This design was run with modified .lib files in place of the original ASAP7 PDK's. Gate delays, capacitances and power were changed (see the excerpt below), so these are not the results of the original ASAP7. The PDK's .lef, .gds and wire RC files are unchanged.

`src/rtl/pong_pkg.sv`:
```
// Shared geometry, derived clamp positions, FSM states and small arithmetic helpers
// for the pong game-state sequencer.
package pong_pkg;

  localparam int H_ACTIVE     = 640;
  localparam int V_ACTIVE     = 480;
  localparam int PADDLE_H     = 64;
  localparam int PADDLE_W     = 8;
  localparam int PADDLE_XL    = 16;
  localparam int PADDLE_XR    = 616;
  localparam int BALL_SZ      = 8;
  localparam int PADDLE_STEP  = 4;
  localparam int BALL_STEP    = 2;
  localparam int SCORE_MAX    = 9;
  localparam int SERVE_FRAMES = 60;

  localparam logic [9:0] V_ACTIVE_W    = 10'(V_ACTIVE);
  localparam logic [9:0] PADDLE_Y0     = 10'(V_ACTIVE / 2 - PADDLE_H / 2);  // 208
  localparam logic [9:0] BALL_X0       = 10'(H_ACTIVE / 2 - BALL_SZ / 2);   // 316
  localparam logic [9:0] BALL_Y0       = 10'(V_ACTIVE / 2 - BALL_SZ / 2);   // 236
  localparam logic [9:0] PADDLE_Y_MAX  = 10'(V_ACTIVE - PADDLE_H);          // 416
  localparam logic [9:0] BALL_Y_MAX    = 10'(V_ACTIVE - BALL_SZ);           // 472
  localparam logic [9:0] BALL_X_MAX    = 10'(H_ACTIVE - BALL_SZ);           // 632
  localparam logic [9:0] HIT_XL        = 10'(PADDLE_XL + PADDLE_W);         // 24
  localparam logic [9:0] HIT_XR        = 10'(PADDLE_XR - BALL_SZ);          // 608
  localparam logic [9:0] PADDLE_XR_END = 10'(PADDLE_XR + PADDLE_W);         // 624
  localparam logic [9:0] P_STEP        = 10'(PADDLE_STEP);
  localparam logic [9:0] B_STEP        = 10'(BALL_STEP);
  localparam logic [3:0] SCORE_MAX_W   = 4'(SCORE_MAX);
  localparam logic [5:0] SERVE_CNT_INIT = 6'(SERVE_FRAMES);

  // A set direction bit always means "towards decreasing coordinate".
  localparam logic DIR_RIGHT = 1'b0;
  localparam logic DIR_LEFT  = 1'b1;
  localparam logic DIR_DOWN  = 1'b0;
  localparam logic DIR_UP    = 1'b1;

  typedef enum logic [2:0] {
    IDLE   = 3'd0,
    PADDLE = 3'd1,
    BALL   = 3'd2,
    HIT    = 3'd3,
    SCORE  = 3'd4,
    SERVE  = 3'd5
  } state_t;

  function automatic logic [9:0] step_clamp(input logic [9:0] pos, input logic neg,
                                            input logic [9:0] lim, input logic [9:0] step);
    logic [10:0] sum;
    sum = {1'b0, pos} + {1'b0, step};
    if (neg) step_clamp = (pos < step) ? 10'd0 : pos - step;
    else     step_clamp = (sum >= {1'b0, lim}) ? lim : sum[9:0];
  endfunction

  function automatic logic at_limit(input logic [9:0] pos, input logic neg,
                                    input logic [9:0] lim, input logic [9:0] step);
    logic [10:0] sum;
    sum = {1'b0, pos} + {1'b0, step};
    at_limit = neg ? (pos < step) : (sum >= {1'b0, lim});
  endfunction

  function automatic logic overlap(input logic [9:0] by, input logic [9:0] py);
    overlap = (({1'b0, by} + 11'(BALL_SZ)) > {1'b0, py}) &&
              ({1'b0, by} < ({1'b0, py} + 11'(PADDLE_H)));
  endfunction

  function automatic logic [3:0] sat_inc(input logic [3:0] s);
    sat_inc = (s >= SCORE_MAX_W) ? s : s + 4'd1;
  endfunction

endpackage

```
`src/rtl/pong_game_ctrl_if.sv`:
```
// Signal bundle between the sync generator / buttons / renderer side and the
// pong game-state sequencer.
interface pong_game_ctrl_if;
  logic [9:0] row;
  logic [9:0] col;
  logic       p1_up;
  logic       p1_dn;
  logic       p2_up;
  logic       p2_dn;
  logic [9:0] p1_y;
  logic [9:0] p2_y;
  logic [9:0] ball_x;
  logic [9:0] ball_y;
  logic [3:0] score1;
  logic [3:0] score2;
  logic       game_over;
  logic       busy;

  modport master (
    output row, col, p1_up, p1_dn, p2_up, p2_dn,
    input  p1_y, p2_y, ball_x, ball_y, score1, score2, game_over, busy
  );

  modport slave (
    input  row, col, p1_up, p1_dn, p2_up, p2_dn,
    output p1_y, p2_y, ball_x, ball_y, score1, score2, game_over, busy
  );
endinterface

```
`src/rtl/paddle_ctrl.sv`:
```
// Saturating paddle-position register; moves one step per enabled cycle when
// exactly one of up/dn is pressed.
module paddle_ctrl
  import pong_pkg::*;
(
  input  logic       clk,
  input  logic       rst_n,
  input  logic       en,
  input  logic       up,
  input  logic       dn,
  output logic [9:0] y
);

  always_ff @(posedge clk) begin
    if (!rst_n) begin
      y <= PADDLE_Y0;
    end else if (en && (up ^ dn)) begin
      y <= step_clamp(y, up, PADDLE_Y_MAX, P_STEP);
    end
  end

endmodule

```
`src/rtl/pong_game_ctrl.sv`:
```
// Per-frame pong state sequencer: paddles, ball, collisions and score once per
// vertical blanking. Optional serve hold is enabled by PONG_SERVE_DELAY_EN.
module pong_game_ctrl
  import pong_pkg::*;
(
  input  logic            clk,
  input  logic            rst_n,
  pong_game_ctrl_if.slave bus
);

  state_t     state;
  state_t     state_nxt;
  logic       frame_tick;
  logic [9:0] p1_y;
  logic [9:0] p2_y;
  logic [9:0] ball_x;
  logic [9:0] ball_y;
  logic       dx;
  logic       dy;
  logic [3:0] score1;
  logic [3:0] score2;
  logic [3:0] score1_inc;
  logic [3:0] score2_inc;
  logic       game_over;
  logic       hit_l;
  logic       hit_r;
  logic       at_left;
  logic       at_right;
`ifdef PONG_SERVE_DELAY_EN
  logic [5:0] serve_cnt;
`endif

  // First cycle of vertical blanking, seen once per frame.
  always_ff @(posedge clk) begin
    if (!rst_n) frame_tick <= 1'b0;
    else        frame_tick <= (bus.row == V_ACTIVE_W) && (bus.col == 10'd0);
  end

  always_ff @(posedge clk) begin
    if (!rst_n) state <= IDLE;
    else        state <= state_nxt;
  end

  always_comb begin
    state_nxt = state;
    case (state)
      IDLE:   if (frame_tick && !game_over) state_nxt = PADDLE;
`ifdef PONG_SERVE_DELAY_EN
      PADDLE: state_nxt = (serve_cnt != 6'd0) ? IDLE : BALL;
`else
      PADDLE: state_nxt = BALL;
`endif
      BALL:   state_nxt = HIT;
      HIT:    state_nxt = SCORE;
`ifdef PONG_SERVE_DELAY_EN
      SCORE:  state_nxt = (at_left || at_right) ? SERVE : IDLE;
      SERVE:  state_nxt = IDLE;
`else
      SCORE:  state_nxt = IDLE;
`endif
      default: state_nxt = IDLE;
    endcase
  end

`ifdef PONG_SERVE_DELAY_EN
  always_ff @(posedge clk) begin
    if (!rst_n)                                serve_cnt <= 6'd0;
    else if (state == SERVE)                   serve_cnt <= SERVE_CNT_INIT;
    else if (state == PADDLE && serve_cnt != 6'd0) serve_cnt <= serve_cnt - 6'd1;
  end
`endif

  paddle_ctrl u_paddle1 (
    .clk   (clk),
    .rst_n (rst_n),
    .en    (state == PADDLE),
    .up    (bus.p1_up),
    .dn    (bus.p1_dn),
    .y     (p1_y)
  );

  paddle_ctrl u_paddle2 (
    .clk   (clk),
    .rst_n (rst_n),
    .en    (state == PADDLE),
    .up    (bus.p2_up),
    .dn    (bus.p2_dn),
    .y     (p2_y)
  );

  always_comb begin
    hit_l = (dx == DIR_LEFT) && (ball_x <= HIT_XL) &&
            (({1'b0, ball_x} + 11'(BALL_SZ)) > 11'(PADDLE_XL)) && overlap(ball_y, p1_y);
    hit_r = (dx == DIR_RIGHT) && (({1'b0, ball_x} + 11'(BALL_SZ)) >= 11'(PADDLE_XR)) &&
            (ball_x < PADDLE_XR_END) && overlap(ball_y, p2_y);
  end

  assign at_left    = (ball_x == 10'd0);
  assign at_right   = (ball_x == BALL_X_MAX);
  assign score1_inc = sat_inc(score1);
  assign score2_inc = sat_inc(score2);

  // Ball, direction and score updates; a paddle bounce moves the ball off the
  // goal columns, so HIT naturally wins over SCORE in the same frame.
  always_ff @(posedge clk) begin
    if (!rst_n) begin
      ball_x    <= BALL_X0;
      ball_y    <= BALL_Y0;
      dx        <= DIR_RIGHT;
      dy        <= DIR_DOWN;
      score1    <= 4'd0;
      score2    <= 4'd0;
      game_over <= 1'b0;
    end else begin
      case (state)
        BALL: begin
          ball_x <= step_clamp(ball_x, dx, BALL_X_MAX, B_STEP);
          ball_y <= step_clamp(ball_y, dy, BALL_Y_MAX, B_STEP);
          if (at_limit(ball_y, dy, BALL_Y_MAX, B_STEP)) dy <= ~dy;
        end
        HIT: begin
          if (hit_l) begin
            ball_x <= HIT_XL;
            dx     <= DIR_RIGHT;
          end else if (hit_r) begin
            ball_x <= HIT_XR;
            dx     <= DIR_LEFT;
          end
        end
        SCORE: begin
          if (at_left) begin
            score2 <= score2_inc;
            dx     <= DIR_LEFT;
            ball_x <= BALL_X0;
            ball_y <= BALL_Y0;
            dy     <= DIR_DOWN;
            if (score2_inc == SCORE_MAX_W) game_over <= 1'b1;
          end else if (at_right) begin
            score1 <= score1_inc;
            dx     <= DIR_RIGHT;
            ball_x <= BALL_X0;
            ball_y <= BALL_Y0;
            dy     <= DIR_DOWN;
            if (score1_inc == SCORE_MAX_W) game_over <= 1'b1;
          end
        end
        default: ;
      endcase
    end
  end

  assign bus.p1_y      = p1_y;
  assign bus.p2_y      = p2_y;
  assign bus.ball_x    = ball_x;
  assign bus.ball_y    = ball_y;
  assign bus.score1    = score1;
  assign bus.score2    = score2;
  assign bus.game_over = game_over;
  assign bus.busy      = (state != IDLE);

endmodule

```
`src/flat_wrapper.sv`:
```
// flat-port wrapper written by rule: the top's interface ports become plain ports
module pong_game_ctrl_flat import pong_pkg::*;
  (clk, rst_n, bus_row, bus_col, bus_p1_up, bus_p1_dn, bus_p2_up, bus_p2_dn, bus_p1_y, bus_p2_y, bus_ball_x, bus_ball_y, bus_score1, bus_score2, bus_game_over, bus_busy);
  pong_game_ctrl_if bus_i ();
  input  logic clk;
  input  logic rst_n;
  input wire logic [$bits(bus_i.row)-1:0] bus_row;
  input wire logic [$bits(bus_i.col)-1:0] bus_col;
  input wire logic [$bits(bus_i.p1_up)-1:0] bus_p1_up;
  input wire logic [$bits(bus_i.p1_dn)-1:0] bus_p1_dn;
  input wire logic [$bits(bus_i.p2_up)-1:0] bus_p2_up;
  input wire logic [$bits(bus_i.p2_dn)-1:0] bus_p2_dn;
  output wire logic [$bits(bus_i.p1_y)-1:0] bus_p1_y;
  output wire logic [$bits(bus_i.p2_y)-1:0] bus_p2_y;
  output wire logic [$bits(bus_i.ball_x)-1:0] bus_ball_x;
  output wire logic [$bits(bus_i.ball_y)-1:0] bus_ball_y;
  output wire logic [$bits(bus_i.score1)-1:0] bus_score1;
  output wire logic [$bits(bus_i.score2)-1:0] bus_score2;
  output wire logic [$bits(bus_i.game_over)-1:0] bus_game_over;
  output wire logic [$bits(bus_i.busy)-1:0] bus_busy;
  assign bus_i.row = bus_row;
  assign bus_i.col = bus_col;
  assign bus_i.p1_up = bus_p1_up;
  assign bus_i.p1_dn = bus_p1_dn;
  assign bus_i.p2_up = bus_p2_up;
  assign bus_i.p2_dn = bus_p2_dn;
  assign bus_p1_y = bus_i.p1_y;
  assign bus_p2_y = bus_i.p2_y;
  assign bus_ball_x = bus_i.ball_x;
  assign bus_ball_y = bus_i.ball_y;
  assign bus_score1 = bus_i.score1;
  assign bus_score2 = bus_i.score2;
  assign bus_game_over = bus_i.game_over;
  assign bus_busy = bus_i.busy;
  pong_game_ctrl u_core (.clk(clk), .rst_n(rst_n), .bus(bus_i));
endmodule
```
`config.mk`:
```
export PLATFORM = asap7
export DESIGN_NAME = pong_game_ctrl_flat
export DESIGN_NICKNAME = d
export VERILOG_FILES = /design/src/rtl/pong_pkg.sv /design/src/rtl/pong_game_ctrl_if.sv /design/src/rtl/paddle_ctrl.sv /design/src/rtl/pong_game_ctrl.sv /design/src/flat_wrapper.sv
export SDC_FILE = /design/constraint.sdc
export NUM_CORES = 1
export LEC_CHECK = 0
export BUFFER_PORTS_ARGS = -buffer_cell BUFx2_ASAP7_75t_R
export CAP_MARGIN = 40
export CORE_UTILIZATION = 58
export CORNER = TC
export CTS_CLUSTER_SIZE = 20
export DETAILED_ROUTE_END_ITERATION = 8
export GPL_TIMING_DRIVEN = 0
export PLACE_DENSITY = 0.82
export SYNTH_ARGS = -nofsm -noshare
export SYNTH_HDL_FRONTEND = slang
export SYNTH_HIERARCHICAL = 1
export SYNTH_MINIMUM_KEEP_SIZE = 0
export SYNTH_SLANG_ARGS = --single-unit
export TC_NLDM_LIB_FILES = /design/modified/asap7sc7p5t_AO_RVT_TT_nldm_211120.lib /design/modified/asap7sc7p5t_INVBUF_RVT_TT_nldm_220122.lib /design/modified/asap7sc7p5t_OA_RVT_TT_nldm_211120.lib /design/modified/asap7sc7p5t_SIMPLE_RVT_TT_nldm_211120.lib /design/modified/asap7sc7p5t_SEQ_RVT_TT_nldm_220123.lib
export TNS_END_PERCENT = 30
```
`constraint.sdc`:
```
# times in ps, capacitances in fF
create_clock -name clk -period 823 [get_ports clk]
set_clock_uncertainty 20 [all_clocks]
set_input_delay 123.45 -clock clk [delete_from_list [all_inputs] [get_ports clk]]
set_output_delay 123.45 -clock clk [all_outputs]
set_load 5 [all_outputs]
```
`asap7_excerpts/config.mk`:
```
# From asap7/config.mk (excerpt)
# The design's config.mk overrides what is set with ?=.
export DONT_USE_CELLS          = *x1p*_ASAP7* *xp*_ASAP7*
export DONT_USE_CELLS          += SDF* ICG*
export MIN_ROUTING_LAYER       ?= M2
export MIN_CLK_ROUTING_LAYER   ?= M4
export MAX_ROUTING_LAYER       ?= M7
```
`asap7_excerpts/tech.lef`:
```
# From asap7/lef/asap7_tech_1x_201209.lef (excerpt)
LAYER M1
  TYPE ROUTING ;
  DIRECTION VERTICAL ;
  PITCH 0.036 ;
  WIDTH 0.018 ;
END M1
LAYER M2
  TYPE ROUTING ;
  DIRECTION HORIZONTAL ;
  WIDTH 0.018 ;
  PITCH 0.045 0.036 ;
END M2
LAYER M3
  TYPE ROUTING ;
  DIRECTION VERTICAL ;
  PITCH 0.036 ;
  WIDTH 0.018 ;
END M3
LAYER M4
  TYPE ROUTING ;
  DIRECTION HORIZONTAL ;
  PITCH 0.048 ;
  WIDTH 0.024 ;
END M4
LAYER M5
  TYPE ROUTING ;
  DIRECTION VERTICAL ;
  PITCH 0.048 ;
  WIDTH 0.024 ;
END M5
LAYER M6
  TYPE ROUTING ;
  DIRECTION HORIZONTAL ;
  PITCH 0.064 ;
  WIDTH 0.032 ;
END M6
LAYER M7
  TYPE ROUTING ;
  DIRECTION VERTICAL ;
  PITCH 0.064 ;
  WIDTH 0.032 ;
  TYPE ROUTING ;
  DIRECTION VERTICAL ;
END M7
# From asap7/lef/asap7sc7p5t_28_R_1x_220121a.lef (excerpt)
SITE asap7sc7p5t
  CLASS CORE ;
  SIZE 0.054 BY 0.270 ;
END asap7sc7p5t
```
`asap7_excerpts/setRC.tcl`:
```
# From asap7/setRC.tcl (excerpt)
# kohm/um and fF/um, for estimates until the routed wires are extracted.
set_layer_rc -layer M2 -resistance 4.62311E-02 -capacitance 1.84542E-01
set_layer_rc -layer M3 -resistance 3.63251E-02 -capacitance 1.53955E-01
set_layer_rc -layer M4 -resistance 2.03083E-02 -capacitance 1.89434E-01
set_layer_rc -layer M5 -resistance 1.93005E-02 -capacitance 1.71593E-01
set_layer_rc -layer M6 -resistance 1.18619E-02 -capacitance 1.76146E-01
set_layer_rc -layer M7 -resistance 1.25311E-02 -capacitance 1.47030E-01
set_wire_rc -signal -resistance 3.23151E-02 -capacitance 1.73323E-01
set_wire_rc -clock -resistance 5.13971E-02 -capacitance 1.44549E-01
```
`asap7_excerpts/modified/cells.lib`:
```
/* modified .lib (not the original values) */
/* Excerpt of the modified library that the flow read. It holds, for a selection of cell families,
   the type with the most instances after synthesis (run 1). Some cells of the worst setup path
   after layout (run 1) are included. Some of that path's arcs have their delay table, with only the
   index points near the path's slews and loads. Where several tables fit an arc's edges, the
   slowest sets its delay; tables that set no delay on this path are left out. Further tables are
   examples, with their first few index points only. Units and nominal conditions, the same in each
   file, are given once. Everything else is left out. */
/* /design/modified/asap7sc7p5t_AO_RVT_TT_nldm_211120.lib (modified) */
library (asap7sc7p5t_AO_RVT_TT_nldm_211120) {
  delay_model : table_lookup;
  capacitive_load_unit (1,ff);
  leakage_power_unit : "1pW";
  time_unit : "1ps";
  voltage_unit : "1V";
  nom_voltage : 0.7;
  lu_table_template (delay_template_7x7_x1) {
    variable_1 : input_net_transition;
    variable_2 : total_output_net_capacitance;
  }
  power_lut_template (power_template_7x7_x1) {
    variable_1 : input_transition_time;
    variable_2 : total_output_net_capacitance;
  }
  cell (AO21x1_ASAP7_75t_R) {
    area : 0.08748;
    leakage_power () {
      value : 222.039;
    }
    pin (Y) {
      direction : output;
      function : "(A1 * A2) + (B)";
      max_capacitance : 46.08;
      internal_power () {
        related_pin : "B";
        when : "(!A1 * !A2)";
        rise_power (power_template_7x7_x1) {
          index_1 ("5, 10, 20");
          index_2 ("0.72, 1.44");
          values ( \
            "0.107136, 0.111434", \
            "0.102727, 0.106781", \
            "0.0984062, 0.101823" \
          );
        }
      }
    }
    pin (A1) {
      direction : input;
      capacitance : 0.4337;
    }
    pin (A2) {
      direction : input;
      capacitance : 0.444616;
    }
    pin (B) {
      direction : input;
      capacitance : 0.445175;
    }
  }
  cell (AOI211x1_ASAP7_75t_R) {
    area : 0.17496;
    pin (Y) {
      direction : output;
      function : "(!A1 * !B * !C) + (!A2 * !B * !C)";
      max_capacitance : 46.08;
      timing () {
        related_pin : "A1";
        timing_sense : negative_unate;
        timing_type : combinational;
        cell_fall (delay_template_7x7_x1) {
          index_1 ("5, 10, 20");
          index_2 ("0.72, 1.44");
          values ( \
            "15.9103, 20.6436", \
            "17.1909, 21.9522", \
            "19.7882, 24.5601" \
          );
        }
      }
    }
    pin (A1) {
      direction : input;
      capacitance : 0.640655;
    }
    pin (A2) {
      direction : input;
      capacitance : 0.705945;
    }
    pin (B) {
      direction : input;
      capacitance : 0.686924;
    }
    pin (C) {
      direction : input;
      capacitance : 0.752068;
    }
  }
}
/* /design/modified/asap7sc7p5t_INVBUF_RVT_TT_nldm_220122.lib (modified) */
library (asap7sc7p5t_INVBUF_RVT_TT_nldm_211120) {
  lu_table_template (delay_template_7x7_x1) {
    variable_1 : input_net_transition;
    variable_2 : total_output_net_capacitance;
  }
  cell (BUFx2_ASAP7_75t_R) {
    area : 0.0729;
    leakage_power () {
      value : 182.811;
    }
    pin (Y) {
      direction : output;
      function : "A";
      max_capacitance : 92.16;
    }
    pin (A) {
      direction : input;
      capacitance : 0.464823;
    }
  }
  cell (BUFx3_ASAP7_75t_R) {
    area : 0.08748;
    pin (Y) {
      direction : output;
      function : "A";
      max_capacitance : 92.16;
      timing () {
        related_pin : "A";
        timing_sense : positive_unate;
        timing_type : combinational;
        cell_rise (delay_template_7x7_x1) {
          index_1 ("5, 10, 20");
          index_2 ("1.44, 2.88, 5.76");
          values ( \
            "16.2561, 18.8076, 23.2822", \
            "18.1345, 20.6733, 25.1451", \
            "21.6233, 24.1368, 28.5787" \
          );
        }
      }
    }
    pin (A) {
      direction : input;
      capacitance : 0.547743;
    }
  }
  cell (INVx1_ASAP7_75t_R) {
    area : 0.04374;
    leakage_power () {
      value : 77.2498;
    }
    pin (Y) {
      direction : output;
      function : "!A";
      max_capacitance : 46.08;
      timing () {
        related_pin : "A";
        timing_sense : negative_unate;
        timing_type : combinational;
        cell_rise (delay_template_7x7_x1) {
          index_1 ("5, 10, 20");
          index_2 ("0.72, 1.44, 2.88");
          values ( \
            "5.18036, 7.38094, 11.6816", \
            "6.52452, 8.71193, 12.9847", \
            "8.6949, 11.4514, 15.8735" \
          );
        }
      }
    }
    pin (A) {
      direction : input;
      capacitance : 0.52074;
    }
  }
}
/* /design/modified/asap7sc7p5t_OA_RVT_TT_nldm_211120.lib (modified) */
library (asap7sc7p5t_OA_RVT_TT_nldm_211120) {
  lu_table_template (delay_template_7x7_x1) {
    variable_1 : input_net_transition;
    variable_2 : total_output_net_capacitance;
  }
  power_lut_template (power_template_7x7_x1) {
    variable_1 : input_transition_time;
    variable_2 : total_output_net_capacitance;
  }
  cell (OA211x2_ASAP7_75t_R) {
    area : 0.11664;
    pin (Y) {
      direction : output;
      function : "(A1 * B * C) + (A2 * B * C)";
      max_capacitance : 92.16;
      timing () {
        related_pin : "C";
        timing_sense : positive_unate;
        timing_type : combinational;
        when : "(A1 * A2 * B)";
        cell_fall (delay_template_7x7_x1) {
          index_1 ("20, 40, 80");
          index_2 ("1.44, 2.88");
          values ( \
            "34.5253, 37.866", \
            "40.8147, 44.1505", \
            "52.5549, 55.945" \
          );
        }
      }
    }
    pin (A1) {
      direction : input;
      capacitance : 0.395355;
    }
    pin (A2) {
      direction : input;
      capacitance : 0.418695;
    }
    pin (B) {
      direction : input;
      capacitance : 0.318988;
    }
    pin (C) {
      direction : input;
      capacitance : 0.327608;
    }
  }
  cell (OA21x2_ASAP7_75t_R) {
    area : 0.10206;
    leakage_power () {
      value : 457.003;
    }
    pin (Y) {
      direction : output;
      function : "(A1 * B) + (A2 * B)";
      max_capacitance : 92.16;
      internal_power () {
        related_pin : "B";
        when : "(!A1 * A2)";
        rise_power (power_template_7x7_x1) {
          index_1 ("5, 10, 20");
          index_2 ("1.44, 2.88");
          values ( \
            "0.283193, 0.296878", \
            "0.277155, 0.290428", \
            "0.270333, 0.276477" \
          );
        }
      }
    }
    pin (A1) {
      direction : input;
      capacitance : 0.449294;
    }
    pin (A2) {
      direction : input;
      capacitance : 0.473762;
    }
    pin (B) {
      direction : input;
      capacitance : 0.46385;
    }
  }
}
/* /design/modified/asap7sc7p5t_SIMPLE_RVT_TT_nldm_211120.lib (modified) */
library (asap7sc7p5t_SIMPLE_RVT_TT_nldm_211120) {
  lu_table_template (delay_template_7x7_x1) {
    variable_1 : input_net_transition;
    variable_2 : total_output_net_capacitance;
  }
  cell (AND2x2_ASAP7_75t_R) {
    area : 0.08748;
    leakage_power () {
      value : 284.593;
    }
    pin (Y) {
      direction : output;
      function : "(A * B)";
      max_capacitance : 92.16;
      timing () {
        related_pin : "A";
        timing_sense : positive_unate;
        timing_type : combinational;
        cell_rise (delay_template_7x7_x1) {
          index_1 ("5, 10, 20");
          index_2 ("1.44, 2.88");
          values ( \
            "18.0519, 21.3806", \
            "19.1771, 22.4958", \
            "21.3217, 24.6347" \
          );
        }
      }
    }
    pin (A) {
      direction : input;
      capacitance : 0.381828;
    }
    pin (B) {
      direction : input;
      capacitance : 0.415794;
    }
  }
  cell (FAx1_ASAP7_75t_R) {
    area : 0.20412;
    pin (CON) {
      direction : output;
      function : "(!A * !B) + (!A * !CI) + (!B * !CI)";
      max_capacitance : 46.08;
    }
    pin (SN) {
      direction : output;
      function : "(A * B * !CI) + (A * !B * CI) + (!A * B * CI) + (!A * !B * !CI)";
      max_capacitance : 46.08;
      timing () {
        related_pin : "CI";
        timing_sense : non_unate;
        timing_type : combinational;
        cell_fall (delay_template_7x7_x1) {
          index_1 ("5, 10, 20");
          index_2 ("0.72, 1.44, 2.88");
          values ( \
            "29.7634, 40.9017, 62.7995", \
            "30.7977, 41.9725, 63.9928", \
            "33.1446, 44.3053, 66.6218" \
          );
        }
      }
    }
    pin (A) {
      direction : input;
      capacitance : 1.37022;
    }
    pin (B) {
      direction : input;
      capacitance : 1.49753;
    }
    pin (CI) {
      direction : input;
      capacitance : 1.12084;
    }
  }
  cell (MAJx2_ASAP7_75t_R) {
    area : 0.13122;
    leakage_power () {
      value : 430.644;
    }
    pin (Y) {
      direction : output;
      function : "(A * B) + (A * C) + (B * C)";
      max_capacitance : 92.16;
    }
    pin (A) {
      direction : input;
      capacitance : 0.448213;
    }
    pin (B) {
      direction : input;
      capacitance : 0.845782;
    }
    pin (C) {
      direction : input;
      capacitance : 0.719257;
    }
  }
  cell (NAND2x1_ASAP7_75t_R) {
    area : 0.08748;
    leakage_power () {
      value : 187.033;
    }
    pin (Y) {
      direction : output;
      function : "(!A) + (!B)";
      max_capacitance : 46.08;
      timing () {
        related_pin : "A";
        timing_sense : negative_unate;
        timing_type : combinational;
        cell_rise (delay_template_7x7_x1) {
          index_1 ("5, 10, 20");
          index_2 ("0.72, 1.44");
          values ( \
            "8.19791, 10.5396", \
            "9.55307, 11.9717", \
            "12.4431, 14.8161" \
          );
        }
      }
    }
    pin (A) {
      direction : input;
      capacitance : 0.693128;
    }
    pin (B) {
      direction : input;
      capacitance : 0.693232;
    }
  }
  cell (NOR2x1_ASAP7_75t_R) {
    area : 0.08748;
    leakage_power () {
      value : 123.915;
    }
    pin (Y) {
      direction : output;
      function : "(!A * !B)";
      max_capacitance : 46.08;
    }
    pin (A) {
      direction : input;
      capacitance : 0.771047;
    }
    pin (B) {
      direction : input;
      capacitance : 0.783229;
    }
  }
  cell (NOR3x1_ASAP7_75t_R) {
    area : 0.16038;
    pin (Y) {
      direction : output;
      function : "(!A * !B * !C)";
      max_capacitance : 46.08;
      timing () {
        related_pin : "C";
        timing_sense : negative_unate;
        timing_type : combinational;
        cell_rise (delay_template_7x7_x1) {
          index_1 ("10, 20");
          index_2 ("1.44, 2.88");
          values ( \
            "13.4469, 18.1478", \
            "15.4227, 20.1429" \
          );
        }
      }
    }
    pin (A) {
      direction : input;
      capacitance : 1.0132;
    }
    pin (B) {
      direction : input;
      capacitance : 0.984222;
    }
    pin (C) {
      direction : input;
      capacitance : 0.951104;
    }
  }
  cell (OR3x1_ASAP7_75t_R) {
    area : 0.08748;
    leakage_power () {
      value : 186.706;
    }
    pin (Y) {
      direction : output;
      function : "(A) + (B) + (C)";
      max_capacitance : 46.08;
    }
    pin (A) {
      direction : input;
      capacitance : 0.502783;
    }
    pin (B) {
      direction : input;
      capacitance : 0.470103;
    }
    pin (C) {
      direction : input;
      capacitance : 0.470346;
    }
  }
  cell (OR5x1_ASAP7_75t_R) {
    area : 0.11664;
    pin (Y) {
      direction : output;
      function : "(A) + (B) + (C) + (D) + (E)";
      max_capacitance : 46.08;
      timing () {
        related_pin : "E";
        timing_sense : positive_unate;
        timing_type : combinational;
        cell_fall (delay_template_7x7_x1) {
          index_1 ("10, 20");
          index_2 ("0.72, 1.44");
          values ( \
            "35.3629, 38.7988", \
            "36.7952, 40.2351" \
          );
        }
      }
    }
    pin (A) {
      direction : input;
      capacitance : 0.439162;
    }
    pin (B) {
      direction : input;
      capacitance : 0.399217;
    }
    pin (C) {
      direction : input;
      capacitance : 0.397805;
    }
    pin (D) {
      direction : input;
      capacitance : 0.398341;
    }
    pin (E) {
      direction : input;
      capacitance : 0.430052;
    }
  }
  cell (TIELOx1_ASAP7_75t_R) {
    area : 0.04374;
    leakage_power () {
      value : 2.31783;
    }
    pin (L) {
      direction : output;
      function : "0";
    }
  }
  cell (XNOR2x2_ASAP7_75t_R) {
    area : 0.16038;
    leakage_power () {
      value : 295.671;
    }
    pin (Y) {
      direction : output;
      function : "(A * B) + (!A * !B)";
      max_capacitance : 92.16;
      timing () {
        related_pin : "A";
        timing_sense : positive_unate;
        timing_type : combinational;
        when : "B";
        cell_rise (delay_template_7x7_x1) {
          index_1 ("5, 10, 20");
          index_2 ("1.44, 2.88");
          values ( \
            "24.3551, 28.4654", \
            "25.6392, 29.7489", \
            "28.1395, 32.2357" \
          );
        }
      }
    }
    pin (A) {
      direction : input;
      capacitance : 0.84621;
    }
    pin (B) {
      direction : input;
      capacitance : 0.818103;
    }
  }
}
/* /design/modified/asap7sc7p5t_SEQ_RVT_TT_nldm_220123.lib (modified) */
library (asap7sc7p5t_SEQ_RVT_TT_nldm_220123) {
  lu_table_template (delay_template_7x7) {
    variable_1 : input_net_transition;
    variable_2 : total_output_net_capacitance;
  }
  power_lut_template (passive_power_template_7x1) {
    variable_1 : input_transition_time;
  }
  cell (DFFHQNx1_ASAP7_75t_R) {
    area : 0.2916;
    leakage_power () {
      value : 289.469;
    }
    pin (QN) {
      direction : output;
      function : "IQN";
      max_capacitance : 46.08;
      timing () {
        related_pin : "CLK";
        timing_sense : non_unate;
        timing_type : rising_edge;
        cell_fall (delay_template_7x7) {
          index_1 ("10, 20, 40");
          index_2 ("0.72, 1.44");
          values ( \
            "31.1093, 34.5619", \
            "33.2684, 36.722", \
            "36.9892, 40.4375" \
          );
        }
      }
    }
    pin (CLK) {
      direction : input;
      capacitance : 0.436757;
      internal_power () {
        when : "(!D * !QN)";
        fall_power (passive_power_template_7x1) {
          index_1 ("5, 10, 20");
          values ( \
            "0.797633, 0.792863, 0.784663" \
          );
        }
      }
    }
    pin (D) {
      direction : input;
      capacitance : 0.514116;
    }
    ff (IQN,IQNN) {
      clocked_on : "CLK";
      next_state : "!D";
    }
  }
}
```
# results with the modified .lib
### Yosys cells after proc, flatten, opt, wreduce, memory -nomap -nowiden

Cells that the tools add are included.
Widths: inputs -> output; s select.

* output and inout port bits: 50
* word-level logic and storage cells: 127
* register bits: 55

* equality and inequality tests: 13
* add/subtract/negate cells: 14
* magnitude comparators: 18
* muxes and demuxes: 37
* bitwise gates (word level): 5
* reduce and logical (&&, ||, !) cells: 29

Operators by type and width (number)
* $mux 10: 18
* $ge 11x9->1 const B: 3
* $pmux 10 s3: 1
* $add 10x2->11 const B: 2
* $add 10x3->11 const B: 2
* $add 10x4->11 const B: 2
* $add 10x7->11 const B: 2
* $ge 11x10->1 const B: 2
* $gt 11x10->1: 2
* $lt 10x11->1: 2
* $logic_not 10->1: 2
* $lt 10x2->1 const B: 2
* $lt 10x3->1 const B: 2
* $pmux 10 s2: 1
* $sub 10x2->10 const B: 2
* $sub 10x3->10 const B: 2
* $logic_and 1x1->1: 12
* $pmux 3 s4: 1
* $reduce_and 3->1: 4
* $gt 11x5->1 const B: 1
* $mux 1: 11
* $eq 10x10->1 const B: 1
* $eq 10x9->1 const B: 1
* $le 10x5->1 const B: 1
* other kinds (21): 37

### Logic depth before layout (Yosys ltp)

Gate-level depths: netlist (run 1).

* word-level depth: 8
* depth in mapped cells: 13

### Modules after synthesis

The synthesis (run 1) kept the hierarchy.

Modules (own cells, without submodules)
* pong_game_ctrl: sequential area each 9.623 um^2, area an instance 57.766 um^2, cells each 515, times used 1
* paddle_ctrl: sequential area each 2.333 um^2, area an instance 9.725 um^2, cells each 82, times used 2

### Least setup slack after synthesis (run 1)

Ideal clock, no wire load.

* path kind: reg-to-reg
* start: reg u_core.u_paddle1.y[7]
* end: reg u_core.ball_x[8], in the netlist u_core/bus.ball_x[8]
* slack: 431.1 ps
* path buffers: 4
* arrival: 362.5 ps
* required time: 793.6 ps
* cell stages (with the launch flop): 14
* cell sequence: DFFHQNx1 BUFx6f INVx1 BUFx2 AND3x1 XNOR2x2 OA21x2 AOI211x1 AOI211x1 OA211x2 BUFx4f NOR3x2 AO221x1 BUFx3

* cells in the longest elaborated chain, start to end: 6

Ends and longest elaborated chain
* from (decl): RTL line paddle_ctrl.sv:11 `output logic [9:0] y`
* from (signal assigned): RTL line paddle_ctrl.sv:18 `y <= step_clamp(y, up, PADDLE_Y_MAX, P_STEP);`
* $add 10x7->11: RTL line pong_pkg.sv:64 `({1'b0, by} < ({1'b0, py} + 11'(PADDLE_H)));`
* $lt 10x11->1: RTL line pong_pkg.sv:64
* $logic_and 1x1->1 (*): RTL line pong_pkg.sv:63 `overlap = (({1'b0, by} + 11'(BALL_SZ)) > {1'b0, py}) &&`
* $logic_and 1x1->1 (*): RTL line pong_game_ctrl.sv:93 `(({1'b0, ball_x} + 11'(BALL_SZ)) > 11'(PADDLE_XL)) && overlap(ball_y, p1_y);`
* $ne 3x1->1 (no line) or $mux 10 (tied branches)
* $reduce_and 3->1 (no line) or $pmux 10 s3 (tied branches)
* to (signal assigned): RTL line pong_game_ctrl.sv:117 `ball_x <= step_clamp(ball_x, dx, BALL_X_MAX, B_STEP);`
* to (decl): RTL line pong_game_ctrl.sv:16 `logic [9:0] ball_x;`

Every way passes the cells marked *; elsewhere a longest branch is shown, timed or not.
A chain may end at the register's enable or synchronous reset.

### Final worst setup path (run 1)

* start: reg u_core.ball_y[7], in the netlist u_core/bus.ball_y[7]
* end: reg u_core.ball_x[8], in the netlist u_core/bus.ball_x[8]

* cells in the longest elaborated chain, start to end: 6

Ends and longest elaborated chain
* from (decl): RTL line pong_game_ctrl.sv:17 `logic [9:0] ball_y;`
* from (signal assigned): RTL line pong_game_ctrl.sv:118 `ball_y <= step_clamp(ball_y, dy, BALL_Y_MAX, B_STEP);`
* $add 10x4->11: RTL line pong_pkg.sv:63
* $gt 11x10->1: RTL line pong_pkg.sv:63
* $logic_and 1x1->1: RTL line pong_pkg.sv:63
* $logic_and 1x1->1 (on tied branches): RTL line pong_game_ctrl.sv:95, pong_game_ctrl.sv:93
* $ne 3x1->1 (no line) or $mux 10 (tied branches)
* $reduce_and 3->1 (no line) or $pmux 10 s3 (tied branches)

Several ways; a longest one is shown, not always the timed one.

### Cells and area after synthesis (run 1), for the excerpt's cell types

Cells by type
* INVx1: number 69, total area 3.018 um^2
* AO21x1: number 68, total area 5.949 um^2
* DFFHQNx1: number 49, total area 14.288 um^2
* OA21x2: number 47, total area 4.797 um^2
* BUFx2: number 44, total area 3.208 um^2
* NAND2x1: number 37, total area 3.237 um^2
* OR3x1: number 35, total area 3.062 um^2
* AND2x2: number 29, total area 2.537 um^2
* XNOR2x2: number 26, total area 4.170 um^2
* OA211x2: number 23, total area 2.683 um^2
* NOR2x1: number 15, total area 1.312 um^2
* OR5x1: number 11, total area 1.283 um^2
* MAJx2: number 8, total area 1.050 um^2
* BUFx3: number 7, total area 0.612 um^2
* AOI211x1: number 6, total area 1.050 um^2
* NOR3x1: number 3, total area 0.481 um^2
* TIELOx1: number 3, total area 0.131 um^2
* FAx1: number 1, total area 0.204 um^2
* other types (29): number 198, total area 24.144 um^2
* total: number 679, total area 77.216 um^2

### Worst setup path after layout (run 1), arc by arc

With extracted wires. A load is pins plus wire; the timer also models wire resistance, so a delay can differ from the table's value at that load.

* path kind: reg-to-reg
* launch clock arrival: 64.2 ps

Arc by arc
* DFFHQNx1: pins CLK to QN, edge in and out rise to fall, input wire delay 0.0 ps, slew at the input 31.8 ps, fanout 1, output load 0.62 fF, arc delay 35.0 ps
* BUFx3: pins A to Y, edge in and out fall to fall, input wire delay 0.1 ps, slew at the input 11.6 ps, fanout 7, output load 5.23 fF, arc delay 25.4 ps
* OR5x1: pins E to Y, edge in and out fall to fall, input wire delay 0.6 ps, slew at the input 18.2 ps, fanout 1, output load 1.13 fF, arc delay 38.4 ps
* BUFx6f: pins A to Y, edge in and out fall to fall, input wire delay 0.1 ps, slew at the input 14.5 ps, fanout 7, output load 5.48 fF, arc delay 22.3 ps
* NOR2x2: pins B to Y, edge in and out fall to rise, input wire delay 0.4 ps, slew at the input 12.1 ps, fanout 5, output load 3.78 fF, arc delay 12.5 ps
* FAx1: pins CI to SN, edge in and out rise to fall, input wire delay 0.3 ps, slew at the input 19.9 ps, fanout 2, output load 1.16 fF, arc delay 39.9 ps
* AO21x1: pins B to Y, edge in and out fall to fall, input wire delay 0.1 ps, slew at the input 31.8 ps, fanout 2, output load 1.52 fF, arc delay 33.9 ps
* NOR3x1: pins C to Y, edge in and out fall to rise, input wire delay 0.1 ps, slew at the input 17.3 ps, fanout 2, output load 1.51 fF, arc delay 15.1 ps
* AOI211x1: pins A1 to Y, edge in and out rise to fall, input wire delay 0.1 ps, slew at the input 18.7 ps, fanout 2, output load 0.97 fF, arc delay 21.1 ps
* OA211x2: pins C to Y, edge in and out fall to fall, input wire delay 0.1 ps, slew at the input 33.4 ps, fanout 1, output load 0.89 fF, arc delay 37.4 ps
* BUFx4f: pins A to Y, edge in and out fall to fall, input wire delay 0.0 ps, slew at the input 11.0 ps, fanout 9, output load 8.01 fF, arc delay 25.9 ps
* NOR3x2: pins B to Y, edge in and out fall to rise, input wire delay 0.5 ps, slew at the input 20.1 ps, fanout 6, output load 5.11 fF, arc delay 18.7 ps
* AO221x1: pins A2 to Y, edge in and out rise to rise, input wire delay 0.3 ps, slew at the input 33.1 ps, fanout 1, output load 0.71 fF, arc delay 36.0 ps
* BUFx3: pins A to Y, edge in and out rise to rise, input wire delay 0.1 ps, slew at the input 14.9 ps, fanout 1, output load 0.61 fF, arc delay 18.4 ps

* arrival: 447.0 ps
* required time: 860.3 ps
* slack: 413.3 ps

# results with the modified .lib
==> results of run 1 <==
-- cells in the final DEF, fill, tap and decap left out, drive strengths merged, types with 2 or more instances in the layout --
| master | netlist | layout |
|---|---|---|
| BUF | 61 | 134 |
| INV | 71 | 72 |
| AO21 | 70 | 70 |
| DFFHQN | 49 | 49 |
| OA21 | 47 | 47 |
| NAND2 | 37 | 37 |
| OR3 | 35 | 35 |
| AND2 | 31 | 31 |
| AND3 | 29 | 29 |
| XNOR2 | 28 | 28 |
| OA211 | 23 | 23 |
| OAI21 | 18 | 18 |
| OR4 | 18 | 18 |
| OR2 | 17 | 17 |
| NOR2 | 16 | 16 |
| AOI21 | 15 | 15 |
| AND4 | 13 | 13 |
| AO221 | 12 | 12 |
| OR5 | 11 | 11 |
| XOR2 | 11 | 11 |
| AND5 | 11 | 11 |
| AO32 | 9 | 9 |
| OA22 | 8 | 8 |
| MAJ | 8 | 8 |
| AOI211 | 6 | 6 |
| TIELO | 3 | 6 |
| AO22 | 4 | 4 |
| NOR3 | 4 | 4 |
| NAND3 | 3 | 3 |
| AO211 | 3 | 3 |
| OAI22 | 2 | 2 |
| AOI221 | 2 | 2 |
| OA31 | 2 | 2 |
-- stage by stage --
step	worst slack (ps)	hold slack (ps)	total power, W
floorplan	431	18.2	0.000108
global placement	423	19.5	0.000111
detailed placement	420	20.7	0.000111
CTS	416	20.4	0.000155
global route	403	21.7	0.000158
finish	413	19.7	0.000155
-- state kept, by name, summed over array words and instances (netlist names) --
name	count
u_core/bus.ball_x	9
u_core/bus.ball_y	9
u_core/bus.game_over	1
u_core/bus.score1	4
u_core/bus.score2	4
u_core/dx	1
u_core/dy	1
u_core/frame_tick	1
u_core/state	3
u_core/u_paddle1/y	8
u_core/u_paddle2/y	8
-- worst max-delay path: cells and delay by family (launching register included) --
kind / cells / cell delay (ps)
and+or+nand+nor: 4 / 85
DFF: 1 / 35
buffers and inverters: 4 / 92
AOI/OAI and AO/OA: 4 / 128
adders and majority gates: 1 / 40
-- cell type report --
| type | instances | area, um^2 |
|---|---|---|
| tie cells | 6 | 0.262 |
| repair buffers | 67 | 4.88 |
| clock buffers | 6 | 0.948 |
| inverters | 71 | 3.13 |
| flip-flops and latches | 49 | 14.3 |
| plain buffers | 61 | 5.16 |
| clock inverters | 2 | 0.452 |
| well taps | 84 | 2.45 |
| multi-input cells | 495 | 54.5 |
| fillers | 699 | 44.4 |
-- cell families (layout without fill, tap and decap cells) --
logic type / after synthesis / count (layout) / share of synthesized area [%]
AO/OA/AOI/OAI: 222 / 222 / 32.4
buffers and inverters: 132 / 207 / 10.7
flip-flops: 49 / 49 / 18.5
other: 3 / 6 / 0.170
XOR/XNOR: 39 / 39 / 8.14
adder cells (fa/ha/maj): 9 / 9 / 1.62
AND/OR/NAND/NOR: 225 / 225 / 28.4
-- metal layers --
layer	share of wire, %	GRT usage [%]	wire [um]
M2	34	25.2	594
M3	52	25.0	904
M4	11	3.27	192
M5	2.5	2.35	44
M6	0	0	0
M7	0	0	0
-- Yosys cell counts, drive strengths merged --
| master | count |
|---|---|
| OR4 | 18 |
| OAI22 | 2 |
| OA211 | 23 |
| TIELO | 3 |
| NOR2 | 16 |
| XNOR2 | 28 |
| AOI221 | 2 |
| AOI21 | 15 |
| AND3 | 29 |
| BUF | 61 |
| AO22 | 4 |
| XOR2 | 11 |
| MAJ | 8 |
| NOR3 | 4 |
| NAND2 | 37 |
| OR5 | 11 |
| OA31 | 2 |
| AOI22 | 1 |
| DFFHQN | 49 |
| OR3 | 35 |
| AO211 | 3 |
| INV | 71 |
| AND4 | 13 |
| OAI21 | 18 |
| AND2 | 31 |
| OR2 | 17 |
| NAND3 | 3 |
| AND5 | 11 |
| AO221 | 12 |
| OA21 | 47 |
| FA | 1 |
| AOI211 | 6 |
| AO32 | 9 |
| AO21 | 70 |
| OA22 | 8 |
-- worst max path at each step --
stage	from	end	cells past startpoint
floorplan	u_core/u_paddle1/y[7]	u_core/bus.ball_x[8]	13
finish	u_core/bus.ball_y[7]	u_core/bus.ball_x[8]	13
global placement	u_core/bus.ball_y[6]	u_core/bus.ball_x[8]	13
CTS	u_core/bus.ball_y[7]	u_core/bus.ball_x[8]	13
detailed placement	u_core/bus.ball_y[6]	u_core/bus.ball_x[8]	13
global route	u_core/bus.ball_y[6]	u_core/bus.ball_x[8]	13
-- report_power, final --
part              switching, W   total (W)  internal (W)
Combinational       0.00000481  0.00000948    0.00000451
Clock                0.0000261   0.0000483     0.0000222
Sequential     0.0000000000205   0.0000970     0.0000969
==> results by group, run 1 <==
Run status
  – Status: finished, final reports clean

Place
  – Area post-placement: approximately 85 um^2
  – Placed cell count: 833
  – Dpl hpwl: 1340 um
  – Port Buf Inserts: 67
  – RD Place Congestion: 0.593

Die
  – IO Pins: 76
  – Core Area: 130 um^2
  – Cell row count: 42
  – Die Wd: 13.5 um
  – Die Footprint: around 180 um^2
  – Die Ht: 13.5 um
  – Initial core utilization: 59.2%

Synthesis
  – Cell taking the most area after synthesis: DFFHQNx1
  – Synth Warn #: 35
  – Dominant cells by area after synthesis: DFFHQNx1 (19%), AO21x1 (7.7%), OA21x2 (6.2%)
  – Mapped Cells: 679
  – Yosys top cell area share: 18.5%
  – Number of synthesized register bits: 49
  – Yosys cell types: 47
  – Syn_area_per_cell: 0.114 um^2
  – Syn Std Cell Area: slightly below 80 um^2
  – Register area share after synthesis: between 10% and 20%

Route
  – Via count: 6683
  – Vias per cell: 7.95
  – Post-route ant nets: 0
  – Detailed Routing Iterations Pass 1: 3
  – Residual DRC: 0
  – Wirelength, routed: 1740 um
  – DR WL/cell: 2.06 um
  – DRT iter0 DRCs: 172

Layout
  – Post-Layout Inst Area: 86.1 um^2
  – Area Growth Syn to Fin: 11.5%
  – Non-filler instance count after layout: 841
  – Share of cells above drive strength 1: a little over two fifths
  – Final core utilization: 66.0%
  – Diodes inserted: 0
  – Nets@finish: about 800

CTS
  – Num CTS Buffers: 5
  – Clock Latency Late Sink: roughly 65 ps
  – Worst-path clk slew: 32 ps
  – Root buf cell: BUFx4
  – Max Root-Sink Buffers: 2
  – TritonCTS clock tree: built
  – Post-CTS Resized: 0
  – Post-CTS Hold Fix Bufs: 0
  – Postcts setup bufs: 0
  – H-tree levels: 2
  – Clock tree sinks: between 40 and 50

STA
  – Final count of hold timing violations: 0
  – Fmax: 2440 MHz
  – Fin. max-slew vios: 0
  – Min cycle time layout: 410 ps
  – RSZ-0062 raised after global routing: no
  – Tcrit/Tclk final: 49.8%
  – Final Setup Violations: 0
  – Max-Slew Margin vs Limit: 68.2%
  – Setup TNS: 0 ps
  – Worst-margin pin slew: 102 ps

GRT
  – Vias in the first global route: around 6000
  – Global route overflow: 0
  – First-pass GRT wire length: between 2000 and 3000 um
  – Total track usage: a little under an eighth
  – Largest net degree at the start of global routing: 18

Setup path
  – Biggest cell delay along the critical path: between 30 and 40 ps
  – WS Path Type: reg -> reg
  – CP Launch Type: flop
  – R2R Path End: u_core/bus.ball_x[8]
  – Reg2Reg Depth: 13
  – FF-to-FF Start: u_core/bus.ball_y[7]
  – Critical path endpoint category: flop
  – R2r setup slk: 413 ps
  – Max FO, Critical Path: 9
  – Slowest cell on crit path: FAx1
  – CP required: 860 ps
  – CP Cell Sequence: BUFx3 -> OR5x1 -> BUFx6f -> NOR2x2 -> FAx1 -> AO21x1 -> NOR3x1 -> AOI211x1 -> OA211x2 -> BUFx4f -> NOR3x2 -> AO221x1 -> BUFx3
  – CP dominant cell by count: BUFx3
  – CP Data Arrival Time: 447 ps

Flow run
  – Max Cap Viol: 0

Worst hold path
  – WHS Path Cells: 1
  – Hold Crit Class: reg -> reg
  – HP Start: u_core/bus.score1[3]
  – Hold endpoint: u_core/bus.score1[3]

Power
  – Pwr/cell area: 1800 nW/um^2
  – Static leakage power: 174 nW
  – Maximum vdd drop: 0.00108 V
No activity file was read; power rests on OpenSTA's default activity.
==> inputs of run 2 (changes only) <==
--- a/config.mk
+++ b/config.mk
@@ -5,6 +5,7 @@
 export SDC_FILE = /design/constraint.sdc
 export NUM_CORES = 1
 export LEC_CHECK = 0
+export ABC_AREA = 1
 export BUFFER_PORTS_ARGS = -buffer_cell BUFx2_ASAP7_75t_R
 export CAP_MARGIN = 40
 export CORE_UTILIZATION = 58
==> constraint.sdc (replaced) <==
# times in ps, capacitances in fF
create_clock -name clk -period 389 [get_ports clk]
set_clock_uncertainty 20 [all_clocks]
set_input_delay 58.35 -clock clk [delete_from_list [all_inputs] [get_ports clk]]
set_output_delay 58.35 -clock clk [all_outputs]
set_load 5 [all_outputs]
# results with the modified .lib
==> results by group, run 2 <==
STA
  – Min cycle time layout: between 300 and 400 ps
  – Tcrit/Tclk final: roughly 92%
  – Final Setup Violations: 0
  – Fin. max-slew vios: 0
  – Final setup margin: 31.3 ps
  – RSZ-0062 raised after global routing: no
  – Fmax: roughly 2800 MHz
  – Final count of hold timing violations: 0
  – Setup TNS: 0 ps
  – Worst-margin pin slew: 88.6 ps
  – Max-Slew Margin vs Limit: 72.3%

Layout
  – Highest-count cells in the layout ignoring fill and taps: NAND2x1 (165), INVx1 (147), OAI21x1 (97)
  – Final core utilization: 65.2%
  – Nets@finish: 935
  – Diodes inserted: 0
  – Commonest non-fill, non-tap cell in the layout: NAND2x1
  – Biggest regs: u_core/bus.ball_x x9, u_core/bus.ball_y x9
  – Area Growth Syn to Fin: 10.6%
  – Share of cells above drive strength 1: 24.1%
  – Fillers: between 800 and 900

GRT
  – Vias in the first global route: 6038
  – First-pass GRT wire length: between 2000 and 3000 um
  – Largest net degree at the start of global routing: 19
  – Global route overflow: 0
  – Total track usage: 9.83%

Setup path
  – WS Path Type: reg -> reg
  – CP Launch Type: flop
  – Critical path endpoint category: flop
  – Max FO, Critical Path: 10
  – Biggest cell delay along the critical path: 38 ps
  – CP required: 423 ps
  – Slowest cell on crit path: DFFHQNx1
  – CP Cell Sequence: BUFx6f -> NOR2x2 -> NAND2x2 -> NOR2x2 -> FAx1 -> INVx1 -> NAND2x2 -> INVx2 -> NAND3x1 -> NOR2x2 -> OAI21x1 -> NAND2x2 -> INVx2 -> OAI21x1 -> OAI21x1 -> BUFx6f -> NAND2x1 -> NAND3x2
  – CP Data Arrival Time: 391 ps

Place
  – Port Buf Inserts: about 70
  – Dpl hpwl: 1340 um
  – Pre-CTS setup slack: around 34 ps
  – RD Place Congestion: 0.572

Route
  – Residual DRC: 0
  – Detailed Routing Iterations Pass 1: 4
  – Via count: 6444
  – DR WL/cell: 1.63 um
  – Post-route ant nets: 0
  – Vias per cell: around 6.5
  – DRT iter0 DRCs: 67
  – Wirelength, routed: approximately 1600 um

Synthesis
  – Mapped Cells: 826
  – Syn_area_per_cell: ~0.11 um^2
  – Dominant cells by area after synthesis: NAND2x1 (17%), DFFHQNx1 (16%), OAI21x1 (13%)
  – Synth async-reset ratio: 0%
  – Number of synthesized register bits: 49
  – Syn Std Cell Area: roughly 90 um^2
  – Synth Warn #: 35
  – Yosys top cell area share: 16.5%
  – Register area share after synthesis: 16.3%
  – Synth Flop Type: DFFHQNx1
  – Cell taking the most area after synthesis: NAND2x1
  – Most frequent cell after synthesis: NAND2x1
  – Yosys cell types: 36
  – Synth top cells by count: NAND2x1 (165), INVx1 (147), OAI21x1 (97)

Power
  – Static leakage power: 177 nW
  – Pwr Total: 0.000454 W
  – Maximum vdd drop: 0.00187 V
  – Pwr/cell area: ~4700 nW/um^2

CTS
  – Clock tree sinks: 49
  – H-tree levels: 2
  – Postcts setup bufs: 0
  – Max Root-Sink Buffers: 2
  – Root buf cell: BUFx4
  – Worst-path clk slew: approximately 33 ps
  – Clock Latency Late Sink: 66 ps
  – Num CTS Buffers: 5
  – TritonCTS clock tree: built

Die
  – Cell row count: 45
  – Die Wd: 14.3 um
  – IO Pins: 76
  – Die Ht: 14.3 um
  – Initial core utilization: 59.0%
  – Core Area: between 100 and 150 um^2
  – Die Footprint: 204 um^2

Flow run
  – Max Cap Viol: 0

Worst hold path
  – Hold Crit Class: in -> reg

Run status
  – Status: finished, final reports clean
## run 2: cell families (layout without fill, tap and decap cells)
| kind of cell | after synthesis | in the layout | synth area share (%) |
|---|---|---|---|
| simple gates | 366 | 366 | 43.0 |
| buf+inv | 200 | 280 | 12.1 |
| compound gates | 174 | 174 | 22.3 |
| flops | 49 | 49 | 16.3 |
| xor+xnor | 29 | 29 | 5.32 |
| fa+ha+maj | 5 | 5 | 0.834 |
| other cells | 3 | 6 | 0.150 |
## run 2: report_power, final
group	leakage, nW	internal [W]	total, W	switching, W
Clock	1.53	0.0000267	0.0000839	0.0000571
Combinational	163	0.0000681	0.000147	0.0000791
Sequential	13.4	0.000218	0.000223	0.00000433
## run 2: worst paths after layout
path / start / end / slack (ps) / depth (start not counted)
hold reg to reg: u_core/bus.score1[2] / u_core/bus.score1[2] / 23 / 1
setup / recovery: u_core/bus.ball_y[3] / u_core/bus.ball_x[5] / 31 / 18
setup reg to reg: u_core/bus.ball_y[3] / u_core/bus.ball_x[5] / 31 / 18
hold / removal: bus_p1_dn / u_core/u_paddle1/y[2] / 10 / 4
## run 2: critical path, delay by kind of cell (launching register included)
kind	cells	cell delay, ps
buffers and inverters	5	77
adder cells (fa/ha/maj)	1	29
flip-flops	1	38
AND/OR/NAND/NOR	9	124
AO/OA/AOI/OAI	3	51
## run 2: per-stage QoR
| stage | cell area (um^2) | hold slack [ps] | instances |
|---|---|---|---|
| 3_3_place_gp | 95.2 | 22.3 | 988 |
| 4_1_cts | 96.7 | 8.93 | 999 |
| 6_report | 96.7 | 10.2 | 999 |
| 5_1_grt | 96.7 | 7.90 | 999 |
| 3_5_place_dp | 95.2 | 22.8 | 988 |
| 2_1_floorplan | 87.6 | 20.4 | 829 |
## run 2: what timing repair did
action / CTS / global route
endpoints found under the hold margin: 1 / 0
resized for setup: 0 / 0
hold buffers: 3 / 0
## run 2: final cells by class
| cell class | instances | area, um^2 | area share, % |
|---|---|---|---|
| Tie cell | 6 | 0.262 | 0.271 |
| Tap cell | 90 | 2.62 | 2.71 |
| Timing Repair Buffer | 72 | 5.25 | 5.43 |
| Inverter | 168 | 7.68 | 7.95 |
| Sequential cell | 49 | 14.3 | 14.8 |
| Multi-Input combinational cell | 574 | 62.5 | 64.6 |
| Clock inverter | 3 | 0.744 | 0.769 |
| Clock buffer | 5 | 0.510 | 0.528 |
| Buffer | 32 | 2.86 | 2.96 |
## run 2: per-layer routing
layer  GRT usage [%]  vias up  wire length [um]
M5              2.25        0                42
M2              23.5     3400               676
M4              2.03       56               112
M6                 0        0                 0
M3              19.7      273               800
M1                 -     2715                 -
M7                 0        -                 0
==> inputs of run 3 (changes only) <==
--- a/config.mk
+++ b/config.mk
@@ -14,6 +14,7 @@
 export DETAILED_ROUTE_END_ITERATION = 8
 export GPL_TIMING_DRIVEN = 0
 export PLACE_DENSITY = 0.82
+export SETUP_SLACK_MARGIN = 50.0
 export SYNTH_ARGS = -nofsm -noshare
 export SYNTH_HDL_FRONTEND = slang
 export SYNTH_HIERARCHICAL = 1
# results with the modified .lib
==> results by group, run 3 (synthesized netlist as in run 2, its figures left out) <==
Power
  – Static leakage power: 184 nW
  – Pwr/cell area: 4620 nW/um^2
  – Sequential group share of total power: 48.9%
  – Clock share of power: 18.3%
  – Maximum vdd drop: ~0.0019 V
  – Net Sw Frac: around 31%
  – Power Internal: 0.000315 W
  – P_sw: between 0.0001 and 0.00015 W
  – Comb power frac: between 30% and 40%

Layout
  – Highest-count cells in the layout ignoring fill and taps: NAND2x1 (165), INVx1 (147), OAI21x1 (97)
  – Commonest non-fill, non-tap cell in the layout: NAND2x1
  – Share of cells above drive strength 1: 25.7%
  – Diodes inserted: 0
  – Biggest regs: u_core/bus.ball_x x9, u_core/bus.ball_y x9
  – Final core utilization: 66.5%
  – Nets@finish: approximately 960
  – Area Growth Syn to Fin: 12.8%

STA
  – Min cycle time layout: around 330 ps
  – Fin. max-slew vios: 0
  – Final Setup Violations: 0
  – Setup TNS: 0 ps
  – Worst-margin pin slew: 86.6 ps
  – Tcrit/Tclk final: 83.8%
  – Fmax: roughly 3100 MHz
  – Final count of hold timing violations: 0
  – RSZ-0062 raised after global routing: no
  – Max-Slew Margin vs Limit: 72.9%
  – Tightest hold margin: 10.3 ps

CTS
  – TritonCTS clock tree: built
  – Worst-path clk slew: ~33 ps
  – Root buf cell: BUFx4
  – H-tree levels: 2
  – Num CTS Buffers: 5
  – Clock Latency Late Sink: 66 ps
  – Clock tree sinks: 49
  – Max Root-Sink Buffers: 2

Setup path
  – Critical path endpoint category: flop
  – Critical Path Sink: u_core/bus.ball_x[5]
  – Worst setup startpoint: u_core/bus.ball_y[6]
  – Reg2Reg Depth: 17
  – FF-to-FF Start: u_core/bus.ball_y[6]
  – R2r setup slk: 63 ps
  – CP Launch Type: flop
  – WS Path Type: reg -> reg
  – Max FO, Critical Path: 8
  – CP required: 423 ps
  – CP Data Arrival Time: between 300 and 400 ps
  – R2R Path End: u_core/bus.ball_x[5]

Place
  – Dpl hpwl: 1340 um
  – RD Place Congestion: 0.572
  – Port Buf Inserts: 69

GRT
  – First-pass GRT wire length: 2700 um
  – Global route overflow: 0
  – Largest net degree at the start of global routing: 19
  – Total track usage: 9.85%
  – Vias in the first global route: roughly 6000

Route
  – DRT iter0 DRCs: 88
  – Vias per cell: 6.42
  – Post-route ant nets: 0
  – Wirelength, routed: 1670 um
  – Residual DRC: 0
  – DR WL/cell: about 1.6 um
  – Detailed Routing Iterations Pass 1: 3
  – Via count: 6541

Worst hold path
  – Hold Crit Class: in -> reg

Run status
  – Status: finished, final reports clean

Flow run
  – Max Cap Viol: 0

Die
  – Initial core utilization: 59.0%
  – Core Area: 148 um^2
  – Die Wd: around 14 um
  – Cell row count: 45
  – Die Footprint: 204 um^2
  – Die Ht: approximately 14 um
  – IO Pins: 76
==> run 3: repair_timing <==
item,in CTS,in global routing
hold buffers,3,0
gates resized for setup,1,4
setup buffers,4,15
endpoints found under the hold margin,1,0
setup endpoints to repair,9,9
gates cloned,0,1
pin swaps,2,3
==> run 3: worst max-delay path, stage by stage, from the launching register on <==
cell and delay [ps]:
DFFHQNx1 39, BUFx6f 24, NOR2x2 12, NAND2x2 13
BUFx6f 23, INVx3 8, NAND2x2 10, NAND2x2 11
OR2x2 20, AND2x2 19, NAND2x1 8, NOR2x1 10
NOR2x1 8, NOR2x1 13, OAI21x1 22, BUFx6f 26
NAND2x1 9, NAND3x2 13
==> run 3: worst min path at each step <==
stage / startpoint / end / slack [ps] / cells past startpoint
after CTS: bus_p1_dn / u_core/u_paddle1/y[2] / 9 / 4
after detailed placement: u_core/bus.score1[2] / u_core/bus.score1[2] / 23 / 1
after global routing: bus_p1_dn / u_core/u_paddle1/y[2] / 8 / 4
final: bus_p1_dn / u_core/u_paddle1/y[2] / 10 / 4
after global placement: u_core/bus.score1[2] / u_core/bus.score1[2] / 22 / 1
after floorplan: u_core/bus.score1[2] / u_core/bus.score1[2] / 20 / 1
==> run 3: area by class of cell <==
class	count	area [um^2]
multi-input cells	574	62.5
fillers	855	49.6
flip-flops and latches	49	14.3
inverters	168	7.68
repair buffers	92	7.12
plain buffers	32	2.96
well taps	90	2.62
clock inverters	3	0.744
clock buffers	5	0.510
tie cells	6	0.262
==> run 3: routing by layer <==
| metal | global-route usage (%) | routed length [um] | up-vias |
|---|---|---|---|
| M1 | - | - | 2755 |
| M2 | 23.5 | 680 | 3453 |
| M3 | 19.8 | 830 | 277 |
| M4 | 2.03 | 116 | 56 |
| M5 | 2.25 | 42 | 0 |
| M6 | 0 | 0 | 0 |
| M7 | 0 | 0 | - |
==> run 3: through the flow <==
| step | instance area [um^2] | cells | power [W] | setup slack (ps) |
|---|---|---|---|---|
| 2_1_floorplan | 87.6 | 829 | 0.000359 | 59.4 |
| 3_3_place_gp | 95.2 | 988 | 0.000378 | 35.1 |
| 3_5_place_dp | 95.2 | 988 | 0.000379 | 33.5 |
| 4_1_cts | 97.1 | 1003 | 0.000455 | 52.2 |
| 5_1_grt | 98.7 | 1019 | 0.000468 | 50.6 |
| 6_report | 98.7 | 1019 | 0.000456 | 63.0 |
==> run 3: power by group through the flow <==
stage           clock, W  combinational (W)  sequential, W
6_report       0.0000836           0.000150       0.000223
5_1_grt        0.0000887           0.000156       0.000223
4_1_cts        0.0000842           0.000148       0.000223
3_5_place_dp           0           0.000147       0.000232
3_3_place_gp           0           0.000146       0.000232
2_1_floorplan          0           0.000127       0.000232
